==> src/rtl/uart_rx_sequencer.sv <==
// UART receive sequencer: start qualification, centre sampling, shift strobes,
// parity/stop checks and a single-word holding buffer with valid/ready handoff.
module uart_rx_sequencer #(
  parameter int OVERSAMPLE = 16,
  parameter int DATA_BITS  = 8,
  parameter int PARITY_EN  = 1,
  parameter int PARITY_ODD = 1
) (
  input  logic                 sys_clk,
  input  logic                 rst,
  input  logic                 sample_tick,
  input  logic                 rxd,
  output logic                 shift,
  output logic                 sample_bit,
  output logic                 busy,
  output logic [DATA_BITS-1:0] rx_data,
  output logic                 rx_valid,
  input  logic                 rx_ready,
  output logic                 parity_err,
  output logic                 frame_err,
  output logic                 overrun
);

  localparam int CW = $clog2(OVERSAMPLE);
  localparam int BW = $clog2(DATA_BITS + 1);
  localparam logic [CW-1:0] CNT_MID  = CW'(OVERSAMPLE / 2 - 1);
  localparam logic [CW-1:0] CNT_LAST = CW'(OVERSAMPLE - 1);
  localparam logic [BW-1:0] BIT_LAST = BW'(DATA_BITS - 1);
  localparam logic          PAR_ODD  = (PARITY_ODD != 0);
  localparam logic          PAR_EN   = (PARITY_EN != 0);

  typedef enum logic [2:0] {S_IDLE, S_START, S_DATA, S_PARITY, S_STOP} state_e;

  state_e                 state_q, state_d;
  logic                   rxd_meta_q, rxd_meta_d, rxd_sync_q, rxd_sync_d;
  logic                   prev_q, prev_d;
  logic [CW-1:0]          cnt_q, cnt_d;
  logic [BW-1:0]          bit_cnt_q, bit_cnt_d;
  logic [DATA_BITS-1:0]   shreg_q, shreg_d;
  logic                   perr_pend_q, perr_pend_d, ferr_pend_q, ferr_pend_d;
  logic                   load_pend_q, load_pend_d;
  logic                   shift_q, shift_d, sample_bit_q, sample_bit_d, busy_q, busy_d;
  logic [DATA_BITS-1:0]   rx_data_q, rx_data_d;
  logic                   rx_valid_q, rx_valid_d, parity_err_q, parity_err_d;
  logic                   frame_err_q, frame_err_d, overrun_q, overrun_d;
  logic                   wrap;

  assign wrap = (cnt_q == CNT_LAST);

  always_comb begin
    state_d      = state_q;
    rxd_meta_d   = rxd;
    rxd_sync_d   = rxd_meta_q;
    prev_d       = prev_q;
    cnt_d        = cnt_q;
    bit_cnt_d    = bit_cnt_q;
    shreg_d      = shreg_q;
    perr_pend_d  = perr_pend_q;
    ferr_pend_d  = ferr_pend_q;
    load_pend_d  = 1'b0;
    shift_d      = 1'b0;
    sample_bit_d = sample_bit_q;
    busy_d       = busy_q;
    rx_data_d    = rx_data_q;
    rx_valid_d   = rx_valid_q;
    parity_err_d = parity_err_q;
    frame_err_d  = frame_err_q;
    overrun_d    = 1'b0;

    if (sample_tick) begin
      prev_d = rxd_sync_q;
      cnt_d  = wrap ? '0 : cnt_q + 1'b1;
      case (state_q)
        S_IDLE: if (!rxd_sync_q && prev_q) begin
          state_d = S_START;
          cnt_d   = '0;
          busy_d  = 1'b1;
        end
        S_START: if (cnt_q == CNT_MID) begin
          if (!rxd_sync_q) begin
            // Restart the count here so every later wrap lands on a bit centre.
            state_d     = S_DATA;
            cnt_d       = '0;
            bit_cnt_d   = '0;
            perr_pend_d = 1'b0;
          end else begin
            state_d = S_IDLE;
            busy_d  = 1'b0;
          end
        end
        S_DATA: if (wrap) begin
          shift_d      = 1'b1;
          sample_bit_d = rxd_sync_q;
          shreg_d      = {rxd_sync_q, shreg_q[DATA_BITS-1:1]};
          bit_cnt_d    = bit_cnt_q + 1'b1;
          if (bit_cnt_q == BIT_LAST) state_d = PAR_EN ? S_PARITY : S_STOP;
        end
        S_PARITY: if (wrap) begin
          perr_pend_d = ((^shreg_q) ^ rxd_sync_q) != PAR_ODD;
          state_d     = S_STOP;
        end
        S_STOP: if (wrap) begin
          ferr_pend_d = !rxd_sync_q;
          load_pend_d = 1'b1;
          state_d     = S_IDLE;
          busy_d      = 1'b0;
        end
        default: state_d = S_IDLE;
      endcase
    end

    if (rx_valid_q && rx_ready) rx_valid_d = 1'b0;
    // The completed word waits one cycle in shreg; a full, unaccepted buffer drops it.
    if (load_pend_q) begin
      if (!rx_valid_q || rx_ready) begin
        rx_data_d    = shreg_q;
        parity_err_d = perr_pend_q;
        frame_err_d  = ferr_pend_q;
        rx_valid_d   = 1'b1;
      end else begin
        overrun_d = 1'b1;
      end
    end
  end

  always_ff @(posedge sys_clk) begin
    if (rst) begin
      state_q      <= S_IDLE;
      rxd_meta_q   <= 1'b1;
      rxd_sync_q   <= 1'b1;
      prev_q       <= 1'b1;
      cnt_q        <= '0;
      bit_cnt_q    <= '0;
      shreg_q      <= '0;
      perr_pend_q  <= 1'b0;
      ferr_pend_q  <= 1'b0;
      load_pend_q  <= 1'b0;
      shift_q      <= 1'b0;
      sample_bit_q <= 1'b0;
      busy_q       <= 1'b0;
      rx_data_q    <= '0;
      rx_valid_q   <= 1'b0;
      parity_err_q <= 1'b0;
      frame_err_q  <= 1'b0;
      overrun_q    <= 1'b0;
    end else begin
      state_q      <= state_d;
      rxd_meta_q   <= rxd_meta_d;
      rxd_sync_q   <= rxd_sync_d;
      prev_q       <= prev_d;
      cnt_q        <= cnt_d;
      bit_cnt_q    <= bit_cnt_d;
      shreg_q      <= shreg_d;
      perr_pend_q  <= perr_pend_d;
      ferr_pend_q  <= ferr_pend_d;
      load_pend_q  <= load_pend_d;
      shift_q      <= shift_d;
      sample_bit_q <= sample_bit_d;
      busy_q       <= busy_d;
      rx_data_q    <= rx_data_d;
      rx_valid_q   <= rx_valid_d;
      parity_err_q <= parity_err_d;
      frame_err_q  <= frame_err_d;
      overrun_q    <= overrun_d;
    end
  end

  assign shift      = shift_q;
  assign sample_bit = sample_bit_q;
  assign busy       = busy_q;
  assign rx_data    = rx_data_q;
  assign rx_valid   = rx_valid_q;
  assign parity_err = parity_err_q;
  assign frame_err  = frame_err_q;
  assign overrun    = overrun_q;

endmodule

==> config.mk <==
export PLATFORM = asap7
export DESIGN_NAME = uart_rx_sequencer
export DESIGN_NICKNAME = d
export VERILOG_FILES = /design/src/rtl/uart_rx_sequencer.sv
export SDC_FILE = /design/constraint.sdc
export NUM_CORES = 1
export LEC_CHECK = 0
export BUFFER_PORTS_ARGS = -buffer_cell BUFx4_ASAP7_75t_R
export CAP_MARGIN = 30
export CORE_ASPECT_RATIO = 1.25
export CORE_MARGIN = 2.5
export CORE_UTILIZATION = 58
export CORNER = WC
export DETAILED_ROUTE_END_ITERATION = 10
export PLACE_DENSITY = 0.82
export SYNTH_ARGS = -nofsm -noshare
export SYNTH_HDL_FRONTEND = slang
export SYNTH_SLANG_ARGS = --single-unit
==> constraint.sdc <==
# times in ps, capacitances in fF
create_clock -name sys_clk -period 900 [get_ports sys_clk]
set_clock_uncertainty 5 [all_clocks]
set_input_delay 180 -clock sys_clk [delete_from_list [all_inputs] [get_ports sys_clk]]
set_output_delay 180 -clock sys_clk [all_outputs]
set_load 10 [all_outputs]
==> results of run 1 <==
cell usage in the layout (no fill, tap or decap):
master / instances
OR4x1_ASAP7_75t_R: 4
AOI21x1_ASAP7_75t_R: 3
OR2x2_ASAP7_75t_R: 3
OAI21x1_ASAP7_75t_R: 5
NOR2x1_ASAP7_75t_R: 12
XOR2x2_ASAP7_75t_R: 1
OA31x2_ASAP7_75t_R: 1
BUFx10_ASAP7_75t_R: 1
INVx3_ASAP7_75t_R: 1
BUFx4_ASAP7_75t_R: 19
NAND2x1_ASAP7_75t_R: 27
OA21x2_ASAP7_75t_R: 4
OA222x2_ASAP7_75t_R: 1
OR2x4_ASAP7_75t_R: 1
AO221x1_ASAP7_75t_R: 1
DFFHQNx1_ASAP7_75t_R: 39
AND3x1_ASAP7_75t_R: 8
AO32x1_ASAP7_75t_R: 1
AO21x1_ASAP7_75t_R: 9
BUFx4f_ASAP7_75t_R: 1
BUFx2_ASAP7_75t_R: 5
NOR3x1_ASAP7_75t_R: 2
AND5x1_ASAP7_75t_R: 3
INVx2_ASAP7_75t_R: 1
OR3x1_ASAP7_75t_R: 10
OA211x2_ASAP7_75t_R: 19
AOI211x1_ASAP7_75t_R: 1
OR5x2_ASAP7_75t_R: 1
XNOR2x2_ASAP7_75t_R: 7
INVx1_ASAP7_75t_R: 31
AND4x1_ASAP7_75t_R: 3
AND2x2_ASAP7_75t_R: 5
critical path: stages (launching register included):
cell and delay [ps]:
DFFHQNx1_ASAP7_75t_R 98, INVx2_ASAP7_75t_R 28, BUFx4_ASAP7_75t_R 57
sequential cells by signal, indices dropped and copies added, names as in the netlist, 3 cells and up:
signal,cells
rx_data,8
shreg_q,8
bit_cnt_q,4
cnt_q,4
state_q,3
worst min path at each step:
stage	from	to	slack (ps)	cells after the start
after floorplan	rxd_meta_q$_SDFF_PP1_	rxd_sync_q$_SDFF_PP1_	62	1
after global placement	rxd_meta_q$_SDFF_PP1_	rxd_sync_q$_SDFF_PP1_	63	1
after detailed placement	rxd_meta_q$_SDFF_PP1_	rxd_sync_q$_SDFF_PP1_	63	1
after CTS	rxd_meta_q$_SDFF_PP1_	rxd_sync_q$_SDFF_PP1_	63	1
after global routing	rxd_meta_q$_SDFF_PP1_	rxd_sync_q$_SDFF_PP1_	66	1
final	rxd_meta_q$_SDFF_PP1_	rxd_sync_q$_SDFF_PP1_	63	1
power by group:
part | switching, mW | internal (mW) | leakage (nW)
logic | 0.00493 | 0.00374 | 308
registers | 0.00153 | 0.0413 | 101
clock network | 0.0127 | 0.0100 | 11.9
total | 0.0192 | 0.0551 | 421
cells by family (layout without fill, tap and decap cells):
family	Yosys count	after routing	share of synthesized area, %
compound gates	45	45	17.5
flops	39	39	38.5
buf+inv	62	59	14.9
simple gates	79	79	24.8
xor+xnor	8	8	4.34
layout make-up:
type                            instances  area (um2)  area share [%]
Clock inverter                          1      0.0729           0.236
Timing Repair Buffer                   19        1.94            6.28
Clock buffer                            7       0.685            2.22
Inverter                               32        1.41            4.58
Tap cell                               56        1.63            5.29
Multi-Input combinational cell        132        13.8            44.6
Sequential cell                        39        11.4            36.8
layer usage:
layer  part of all wire [%]  routed length, um  GRT usage [%]  vias up
M1                        -                  -              -      747
M2                       38                169           7.42      955
M3                       52                234           8.17       57
M4                      6.5                 29           1.62       13
M5                      3.3                 15           1.34        0
M6                        0                  0              0        0
M7                        0                  0              0        -
==> insert_results.sql, run 1 <==
INSERT INTO impl_metrics (metric_group, metric, value, unit) VALUES
('synthesis', 'synthFlopType', 'DFFHQNx1_ASAP7_75t_R', ''),
('die', 'die_footprint', '148', 'um2'),
('cts', 'post_cts_resize_count', '0', ''),
('cts', 'worst_skew_pair.late_latency', '78', 'ps'),
('die', 'top_level_ports', '20', ''),
('placement', 'routability_congestion_estimate_from_global_placement', '0.486', ''),
('worst_setup_path', 'crit-reg2reg-capture', 'state_q[0]$_SDFFE_PP0P_', ''),
('detailed_routing', 'route.antenna.remaining_nets', '0', ''),
('sta', 'max_freq', '2.23', 'GHz'),
('cts', 'cts_num_sinks', '39', ''),
('final_layout', 'final_core_util', '64.7', '%'),
('global_routing', 'grt_pass1_vias', '1663', ''),
('placement', 'number_of_buffers_inserted_by_port_buffering', '19', ''),
('worst_setup_path', 'r2r_setup_slack', '455', 'ps'),
('synthesis', 'synthCells', '233', ''),
('worst_setup_path', 'critical_path.startpoint', 'shreg_q[7]$_SDFFE_PP0P_', ''),
('die', 'initial_core_util', '61.8', '%'),
('worst_setup_path', 'startpoint_of_the_lowest_slack_register_to_register_path', 'state_q[1]$_SDFFE_PP0P_', ''),
('detailed_routing', 'dr_total_vias', '1772', ''),
('die', 'die_width', '11.4', 'um'),
('final_layout', 'flow.area_growth_from_synthesis', '4.59', '%'),
('worst_setup_path', 'start_kind', 'register', ''),
('cts', 'cts-root-buf', 'BUFx2_ASAP7_75t_R', ''),
('synthesis', 'synth_top_cell_by_area', 'DFFHQNx1_ASAP7_75t_R', ''),
('placement', 'hpwlAfterDp', '345', 'um'),
('global_routing', 'globalRouteTotalUtil', '3.84', '%'),
('final_layout', 'diodes', '0', ''),
('global_routing', 'wire_length_of_the_first_global_routing_pass', '739', 'um'),
('placement', 'post_dp_cell_area', '30.1', 'um2'),
('die', 'chipHeight', '13.0', 'um'),
('sta', 'report.final.setup_viol', '0', ''),
('cts', 'cts_made_buffers', '5', ''),
('synthesis', 'syn_area', '29.5', 'um2'),
('sta', 'finalCriticalPeriod', '448', 'ps'),
('die', 'placement_rows', '28', ''),
('cts', 'cts.clk_slew.worst_paths', '53', 'ps'),
('cts', 'cts.hold.buffers_added', '0', ''),
('pwr', 'p_per_area', '2420', 'nW/um2'),
('status', 'outcome', 'finished clean', ''),
('synthesis', 'postSynthAreaPerCell', '0.127', 'um2'),
('sta', 'hold_violations', '0', ''),
('synthesis', 'yosys.area.top_type_share', '38.5', '%'),
('final_layout', 'num-nets-final', '234', ''),
('synthesis', 'ys_warn_count', '1', ''),
('job', 'cap_viol_max_count', '0', ''),
('worst_setup_path', 'critical_path.endpoint_type', 'primary output', ''),
('die', 'fp.coreArea', '47.8', 'um2'),
('synthesis', 'seq_area_frac_synth', '38.5', '%'),
('pwr', 'peakVddDrop', '588', 'uV'),
('sta', 'timing.hold.ws', '62.6', 'ps'),
('detailed_routing', 'first_pass_iters', '3', ''),
('sta', 'timing.final.ws_setup', '452', 'ps'),
('detailed_routing', 'drc', '0', ''),
('sta', 'setup_total_negative_slack', '0', 'ps'),
('synthesis', 'synth-async-reset-ratio', '0', '%'),
('detailed_routing', 'wire_per_inst', '1.57', 'um'),
('placement', 'place_inst', '278', ''),
('cts', 'clock_tree.buffer_depth', '2', ''),
('cts', 'cts_setup_buffers', '0', ''),
('synthesis', 'post_synth_main_area_contributors', 'DFFHQNx1_ASAP7_75t_R (38%), NAND2x1_ASAP7_75t_R (8.0%), OA211x2_ASAP7_75t_R (7.5%), BUFx6f_ASAP7_75t_R (4.9%), INVx1_ASAP7_75t_R (4.6%)', ''),
('placement', 'dp_slack', '379', 'ps'),
('detailed_routing', 'vias_per_cell', '6.20', ''),
('global_routing', 'pin_count_of_the_biggest_net_entering_global_routing', '28', ''),
('final_layout', 'fillerInstances', '264', ''),
('worst_setup_path', 'worst_r2r_path_depth', '5', ''),
('worst_setup_path', 'worstSetupEndpoint', 'sample_bit', ''),
('final_layout', 'drive_gt1_share', '30.9', '%'),
('sta', 'drv_slew', '0', ''),
('worst_setup_path', 'critPathRequiredTime', '715', 'ps'),
('detailed_routing', 'route.final.wire_length', '448', 'um'),
('pwr', 'cellLeakagePower', '421', 'nW');
Power figures use the tool's default switching activity.
==> run 2: changes to the inputs <==
--- a/config.mk
+++ b/config.mk
@@ -9,10 +9,10 @@
 export CAP_MARGIN = 30
 export CORE_ASPECT_RATIO = 1.25
 export CORE_MARGIN = 2.5
-export CORE_UTILIZATION = 58
+export CORE_UTILIZATION = 53
 export CORNER = WC
 export DETAILED_ROUTE_END_ITERATION = 10
-export PLACE_DENSITY = 0.82
+export PLACE_DENSITY = 0.79
 export SYNTH_ARGS = -nofsm -noshare
 export SYNTH_HDL_FRONTEND = slang
 export SYNTH_SLANG_ARGS = --single-unit
==> constraint.sdc (replaced) <==
# times in ps, capacitances in fF
create_clock -name sys_clk -period 390 [get_ports sys_clk]
set_clock_uncertainty 5 [all_clocks]
set_input_delay 78 -clock sys_clk [delete_from_list [all_inputs] [get_ports sys_clk]]
set_output_delay 78 -clock sys_clk [all_outputs]
set_load 10 [all_outputs]
==> run 2 against run 1 <==
Net effect: the flow now finishes with violations (negative setup slack); final cell count increased by 9.4%; clock power rose by 140%; non-clock buffer count up 23; die area rose by 5.5%; cell area increased by 6.3%; utilization is 3.2 points lower; worst hold slack lost 40 ps.
==> insert_results.sql, run 2 (synthesis gave the netlist of run 1 again) <==
INSERT INTO impl_metrics (metric_group, metric, value, unit) VALUES
('detailed_routing', 'route.final.wire_length', '495', 'um'),
('detailed_routing', 'wire_per_inst', '1.58', 'um'),
('global_routing', 'gr-usage-m3', '8.61', '%'),
('sta', 'slew_headroom', '43.2', '%'),
('pwr', 'cellLeakagePower', '462', 'nW'),
('final_layout', 'fillerInstances', '278', ''),
('worst_setup_path', 'critPathRequiredTime', '442', 'ps'),
('die', 'die_width', '11.7', 'um'),
('die', 'initial_core_util', '55.4', '%'),
('global_routing', 'globalRoute.busiestLayer', 'M3', ''),
('worst_setup_path', 'start_kind', 'register', ''),
('global_routing', 'pin_count_of_the_biggest_net_entering_global_routing', '22', ''),
('final_layout', 'final_core_util', '61.5', '%'),
('detailed_routing', 'drt_iter0_drc', '30', ''),
('pwr', 'p_per_area', '5430', 'nW/um2'),
('detailed_routing', 'drc', '0', ''),
('worst_setup_path', 'arrival', '443', 'ps'),
('pwr', 'peakVddDrop', '1340', 'uV'),
('global_routing', 'grt_pass1_vias', '1746', ''),
('cts', 'worst_skew_pair.late_latency', '82', 'ps'),
('global_routing', 'grt_util_m4', '1.60', '%'),
('cts', 'cts-root-buf', 'BUFx2_ASAP7_75t_R', ''),
('final_layout', 'diodes', '0', ''),
('sta', 'max_freq', '2.56', 'GHz'),
('sta', 'fin_crit_sh', '100', '%'),
('die', 'placement_rows', '30', ''),
('cts', 'cts_num_sinks', '39', ''),
('final_layout', 'layout.cells.most_common_list', 'DFFHQNx1_ASAP7_75t_R (39), INVx1_ASAP7_75t_R (31), NAND2x1_ASAP7_75t_R (27)', ''),
('min_path', 'min-delay-path-class', 'input port to register', ''),
('detailed_routing', 'wl_m4', '36', 'um'),
('die', 'top_level_ports', '20', ''),
('placement', 'number_of_buffers_inserted_by_port_buffering', '19', ''),
('global_routing', 'grt_overflow', '0', ''),
('status', 'failed_checks', 'negative setup slack', ''),
('global_routing', 'groute.layer.m2.usage', '7.54', '%'),
('worst_setup_path', 'crit_path_max_fanout', '4', ''),
('final_layout', 'flow.area_growth_from_synthesis', '11.2', '%'),
('sta', 'finalCriticalPeriod', '391', 'ps'),
('detailed_routing', 'route.antenna.remaining_nets', '0', ''),
('pwr', 'p_total', '0.178', 'mW'),
('die', 'fp.coreArea', '53.4', 'um2'),
('detailed_routing', 'm3_wirelength', '262', 'um'),
('detailed_routing', 'first_pass_iters', '4', ''),
('job', 'cap_viol_max_count', '0', ''),
('final_layout', 'seq_area', '11.4', 'um2'),
('global_routing', 'globalRouteTotalUtil', '3.99', '%'),
('global_routing', 'wire_length_of_the_first_global_routing_pass', '811', 'um'),
('detailed_routing', 'dr_total_vias', '1915', ''),
('detailed_routing', 'm2Wirelength', '179', 'um'),
('worst_setup_path', 'critPathKind', 'register to register', ''),
('cts', 'ctsHtreeMaxLevel', '2', ''),
('sta', 'worst_pin_slew', '182', 'ps'),
('die', 'chipHeight', '13.3', 'um'),
('sta', 'timing.final.ws_setup', '-1.09', 'ps'),
('die', 'die_footprint', '156', 'um2'),
('final_layout', 'num-nets-final', '257', ''),
('final_layout', 'multiInputGateArea', '13.8', 'um2'),
('detailed_routing', 'vias_per_cell', '6.12', ''),
('placement', 'hpwlAfterDp', '386', 'um'),
('cts', 'cts.clk_slew.worst_paths', '57', 'ps'),
('cts', 'clock_tree.buffer_depth', '2', ''),
('sta', 'hold_violations', '0', ''),
('cts', 'tritoncts', 'built', ''),
('sta', 'drv_slew', '0', ''),
('final_layout', 'drive_gt1_share', '38.3', '%'),
('status', 'outcome', 'complete, but fails checks', ''),
('sta', 'report.final.setup_viol', '1', ''),
('sta', 'rsz0062_at_grt', 'yes', ''),
('final_layout', 'commonest_non_fill_non_tap_cell_in_the_layout', 'DFFHQNx1_ASAP7_75t_R', ''),
('worst_setup_path', 'critical_path.endpoint_type', 'register', ''),
('placement', 'routability_congestion_estimate_from_global_placement', '0.501', ''),
('cts', 'cts_made_buffers', '5', '');
run 2: changes by cell type in the layout (fill, tap and decap cells not counted), sizes merged:
| cell | change |
|---|---|
| BUF | +23 |
run 2: cell type report:
type	count	share of cell area (%)
Inverter	32	4.31
Tap cell	60	5.33
Clock inverter	1	0.222
Timing Repair Buffer	42	11.3
Sequential cell	39	34.6
Multi-Input combinational cell	132	42.1
Clock buffer	7	2.09
run 2: final timing paths:
path | startpoint | endpoint | slack, ps | depth (start not counted)
max | cnt_q[2]$_SDFFE_PP0P_ | state_q[1]$_SDFFE_PP0P_ | -1 | 7
min reg2reg | rxd_meta_q$_SDFF_PP1_ | rxd_sync_q$_SDFF_PP1_ | 63 | 1
max reg2reg | cnt_q[2]$_SDFFE_PP0P_ | state_q[1]$_SDFFE_PP0P_ | -1 | 7
min | rx_ready | overrun$_SDFF_PP0_ | 23 | 3
run 2: power by group:
group	total (mW)	switching, mW	leakage (nW)	internal, mW
clock network	0.0539	0.0308	11.9	0.0232
logic	0.0274	0.0150	349	0.0120
registers	0.0968	0.00149	101	0.0953
run 2: timing repair:
action | 4_1_cts | 5_1_grt
setup buffers | 2 | 1
pin swaps | 1 | 3
hold buffers | 0 | 0
resized for setup | 2 | 3
setup endpoints to repair | 8 | 12
run 2: layer usage:
metal	vias to the layer above	share of wire (%)
M2	1023	36
M1	793	-
M3	78	53
M7	-	0
M5	0	3.4
M6	0	0
M4	21	7.3
run 2: worst max-delay path, stage by stage, from the launching register on:
cell	delay (ps)
DFFHQNx1_ASAP7_75t_R	96
BUFx3_ASAP7_75t_R	41
NOR2x1_ASAP7_75t_R	19
AND4x2_ASAP7_75t_R	63
OA222x2_ASAP7_75t_R	55
BUFx2_ASAP7_75t_R	37
NAND2x1_ASAP7_75t_R	26
AOI211x1_ASAP7_75t_R	24
run 2: stage by stage:
stage	setup WS (ps)	TNS [ps]	hold slack [ps]	cell area, um2	cells
2_1_floorplan	-22.9	-110	62.4	29.5	233
3_3_place_gp	5.77	0	63.3	31.8	302
3_5_place_dp	1.89	0	63.8	31.8	302
4_1_cts	0.0671	0	22.2	32.7	312
5_1_grt	-10.6	-53.9	18.8	32.8	313
6_report	-1.09	-1.09	22.6	32.8	313
==> run 3: changes to the inputs <==
--- a/config.mk
+++ b/config.mk
@@ -13,6 +13,7 @@
 export CORNER = WC
 export DETAILED_ROUTE_END_ITERATION = 10
 export PLACE_DENSITY = 0.79
+export SETUP_SLACK_MARGIN = 30.0
 export SYNTH_ARGS = -nofsm -noshare
 export SYNTH_HDL_FRONTEND = slang
 export SYNTH_SLANG_ARGS = --single-unit
==> run 3 against run 2 <==
Net effect: the flow now finishes without violations; total power grew 0.37%; register-to-register slack gained 6 ps; critical path depth shrank 2; combinational power grew 12%; clock power shrank 4.6%; setup slack gained 6.4 ps; worst hold slack lost 4.3 ps; highest routed layer unchanged.
==> insert_results.sql, run 3 (synthesis gave the netlist of run 1 again) <==
INSERT INTO impl_metrics (metric_group, metric, value, unit) VALUES
('status', 'outcome', 'finished clean', ''),
('cts', 'cts-root-buf', 'BUFx2_ASAP7_75t_R', ''),
('min_path', 'hold-path-endpoint', 'busy$_SDFFE_PP0P_', ''),
('final_layout', 'commonest_non_fill_non_tap_cell_in_the_layout', 'DFFHQNx1_ASAP7_75t_R', ''),
('global_routing', 'grt_overflow', '0', ''),
('die', 'top_level_ports', '20', ''),
('cts', 'tritoncts', 'built', ''),
('global_routing', 'gr-usage-m3', '8.42', '%'),
('worst_setup_path', 'critPathRequiredTime', '443', 'ps'),
('sta', 'fin_crit_sh', '98.6', '%'),
('detailed_routing', 'dr_total_vias', '1967', ''),
('cts', 'ctsHtreeMaxLevel', '2', ''),
('detailed_routing', 'vias_per_cell', '6.02', ''),
('sta', 'rsz0062_at_grt', 'yes', ''),
('placement', 'routability_congestion_estimate_from_global_placement', '0.486', ''),
('final_layout', 'multiInputGateArea', '14.0', 'um2'),
('worst_setup_path', 'crit-reg2reg-capture', 'shreg_q[6]$_SDFFE_PP0P_', ''),
('sta', 'slew_headroom', '44.4', '%'),
('detailed_routing', 'first_pass_iters', '4', ''),
('worst_setup_path', 'startpoint_of_the_lowest_slack_register_to_register_path', 'cnt_q[1]$_SDFFE_PP0P_', ''),
('job', 'cap_viol_max_count', '0', ''),
('pwr', 'cellLeakagePower', '496', 'nW'),
('cts', 'cts_num_sinks', '39', ''),
('pwr', 'peakVddDrop', '1480', 'uV'),
('detailed_routing', 'route.antenna.remaining_nets', '0', ''),
('final_layout', 'seq_area', '11.4', 'um2'),
('sta', 'setup_total_negative_slack', '0', 'ps'),
('placement', 'dp_slack', '-4.55', 'ps'),
('final_layout', 'fillerInstances', '267', ''),
('die', 'fp.coreArea', '53.4', 'um2'),
('global_routing', 'groute.layer.m2.usage', '8.03', '%'),
('final_layout', 'num-nets-final', '271', ''),
('sta', 'worst_pin_slew', '178', 'ps'),
('global_routing', 'grt_pass1_vias', '1807', ''),
('worst_setup_path', 'start_kind', 'register', ''),
('die', 'chipHeight', '13.3', 'um'),
('min_path', 'hp-start', 'rst', ''),
('sta', 'max_freq', '2.60', 'GHz'),
('global_routing', 'pin_count_of_the_biggest_net_entering_global_routing', '18', ''),
('final_layout', 'diodes', '0', ''),
('global_routing', 'globalRoute.busiestLayer', 'M3', ''),
('final_layout', 'final_core_util', '64.2', '%'),
('worst_setup_path', 'r2r_setup_slack', '5', 'ps'),
('worst_setup_path', 'critPathKind', 'register to register', ''),
('min_path', 'hold_depth', '2', ''),
('detailed_routing', 'wire_per_inst', '1.51', 'um'),
('final_layout', 'flow.area_growth_from_synthesis', '15.9', '%'),
('cts', 'clock_tree.buffer_depth', '2', ''),
('global_routing', 'grt_util_m4', '1.21', '%'),
('placement', 'number_of_buffers_inserted_by_port_buffering', '19', ''),
('final_layout', 'drive_gt1_share', '43.1', '%'),
('detailed_routing', 'drt_iter0_drc', '40', ''),
('pwr', 'p_total', '0.179', 'mW'),
('worst_setup_path', 'critical_path.endpoint_type', 'register', ''),
('cts', 'cts.clk_slew.worst_paths', '54', 'ps'),
('worst_setup_path', 'arrival', '438', 'ps'),
('die', 'die_width', '11.7', 'um'),
('cts', 'worst_skew_pair.late_latency', '79', 'ps'),
('detailed_routing', 'route.final.wire_length', '495', 'um'),
('sta', 'hold_violations', '0', ''),
('global_routing', 'globalRouteTotalUtil', '3.98', '%'),
('worst_setup_path', 'crit_path_max_fanout', '8', ''),
('detailed_routing', 'drc', '0', ''),
('global_routing', 'wire_length_of_the_first_global_routing_pass', '813', 'um'),
('sta', 'timing.final.ws_setup', '5.28', 'ps'),
('sta', 'finalCriticalPeriod', '385', 'ps'),
('die', 'initial_core_util', '55.4', '%'),
('cts', 'cts_made_buffers', '5', ''),
('placement', 'hpwlAfterDp', '374', 'um'),
('die', 'die_footprint', '156', 'um2'),
('worst_setup_path', 'worst_r2r_path_depth', '5', ''),
('die', 'placement_rows', '30', ''),
('final_layout', 'layout.cells.most_common_list', 'DFFHQNx1_ASAP7_75t_R (39), BUFx2_ASAP7_75t_R (34), INVx1_ASAP7_75t_R (29)', ''),
('min_path', 'min-delay-path-class', 'input port to register', ''),
('sta', 'drv_slew', '0', ''),
('pwr', 'p_per_area', '5230', 'nW/um2'),
('sta', 'report.final.setup_viol', '0', '');
-- run 3: cell count changes in the layout (fill, tap and decap cells not counted) --
| cell | before | now |
|---|---|---|
| NAND2x2_ASAP7_75t_R | 0 | 1 |
| AND4x1_ASAP7_75t_R | 2 | 1 |
| INVx3_ASAP7_75t_R | 1 | 0 |
| BUFx2_ASAP7_75t_R | 25 | 34 |
| BUFx4f_ASAP7_75t_R | 1 | 0 |
| BUFx6f_ASAP7_75t_R | 1 | 3 |
| INVx2_ASAP7_75t_R | 1 | 3 |
| BUFx3_ASAP7_75t_R | 2 | 7 |
| NAND2x1_ASAP7_75t_R | 27 | 26 |
| AND3x4_ASAP7_75t_R | 0 | 1 |
| AND3x2_ASAP7_75t_R | 1 | 0 |
| AND4x2_ASAP7_75t_R | 1 | 2 |
| INVx1_ASAP7_75t_R | 31 | 29 |
-- run 3: cell type report --
| class | instances | share of cell area, % |
|---|---|---|
| Timing Repair Buffer | 56 | 14.5 |
| Inverter | 32 | 4.22 |
| Sequential cell | 39 | 33.2 |
| Multi-Input combinational cell | 132 | 40.9 |
| Clock buffer | 8 | 2.09 |
| Tap cell | 60 | 5.11 |
-- run 3: worst max path at each step --
stage          slack, ps                  start                       end
6_report               5  cnt_q[1]$_SDFFE_PP0P_   shreg_q[6]$_SDFFE_PP0P_
5_1_grt               -4  cnt_q[1]$_SDFFE_PP0P_  perr_pend_q$_SDFFE_PP0P_
4_1_cts               10  cnt_q[0]$_SDFFE_PP0P_   shreg_q[3]$_SDFFE_PP0P_
3_5_place_dp          -5  cnt_q[0]$_SDFFE_PP0P_   shreg_q[3]$_SDFFE_PP0P_
3_3_place_gp         0.5  cnt_q[0]$_SDFFE_PP0P_   shreg_q[0]$_SDFFE_PP0P_
2_1_floorplan        -23  cnt_q[1]$_SDFFE_PP0P_   shreg_q[3]$_SDFFE_PP0P_
-- run 3: what timing repair did --
item / 4_1_cts / 5_1_grt
setup endpoints to repair: 18 / 21
setup buffers: 9 / 5
resized for setup: 7 / 5
hold buffers: 0 / 0
pin swaps: 14 / 13
-- run 3: worst max-delay path: stages, from the launching register on --
cell and delay, ps:
DFFHQNx1_ASAP7_75t_R 98, OR4x1_ASAP7_75t_R 75, OR2x2_ASAP7_75t_R 46, OR3x2_ASAP7_75t_R 73, NAND2x1_ASAP7_75t_R 23, OA211x2_ASAP7_75t_R 41
-- run 3: per-stage QoR --
| step | instance area, um2 | std cells | hold WS (ps) |
|---|---|---|---|
| 5_1_grt | 34.2 | 327 | 11.3 |
| 2_1_floorplan | 29.5 | 233 | 62.4 |
| 4_1_cts | 33.7 | 322 | 16.1 |
| 6_report | 34.2 | 327 | 18.3 |
| 3_5_place_dp | 32.0 | 305 | 63.6 |
| 3_3_place_gp | 32.0 | 305 | 62.9 |
-- run 3: per-layer routing --
layer	vias up	routed length (um)
M7	-	0
M6	0	0
M5	0	18
M4	15	31
M3	80	255
M2	1051	189
M1	821	-
-- run 3: report_power, final --
group	internal [mW]	leakage, nW	switching, mW	total [mW]
logic	0.0141	385	0.0163	0.0308
clock network	0.0225	10.8	0.0289	0.0514
registers	0.0952	101	0.00131	0.0966
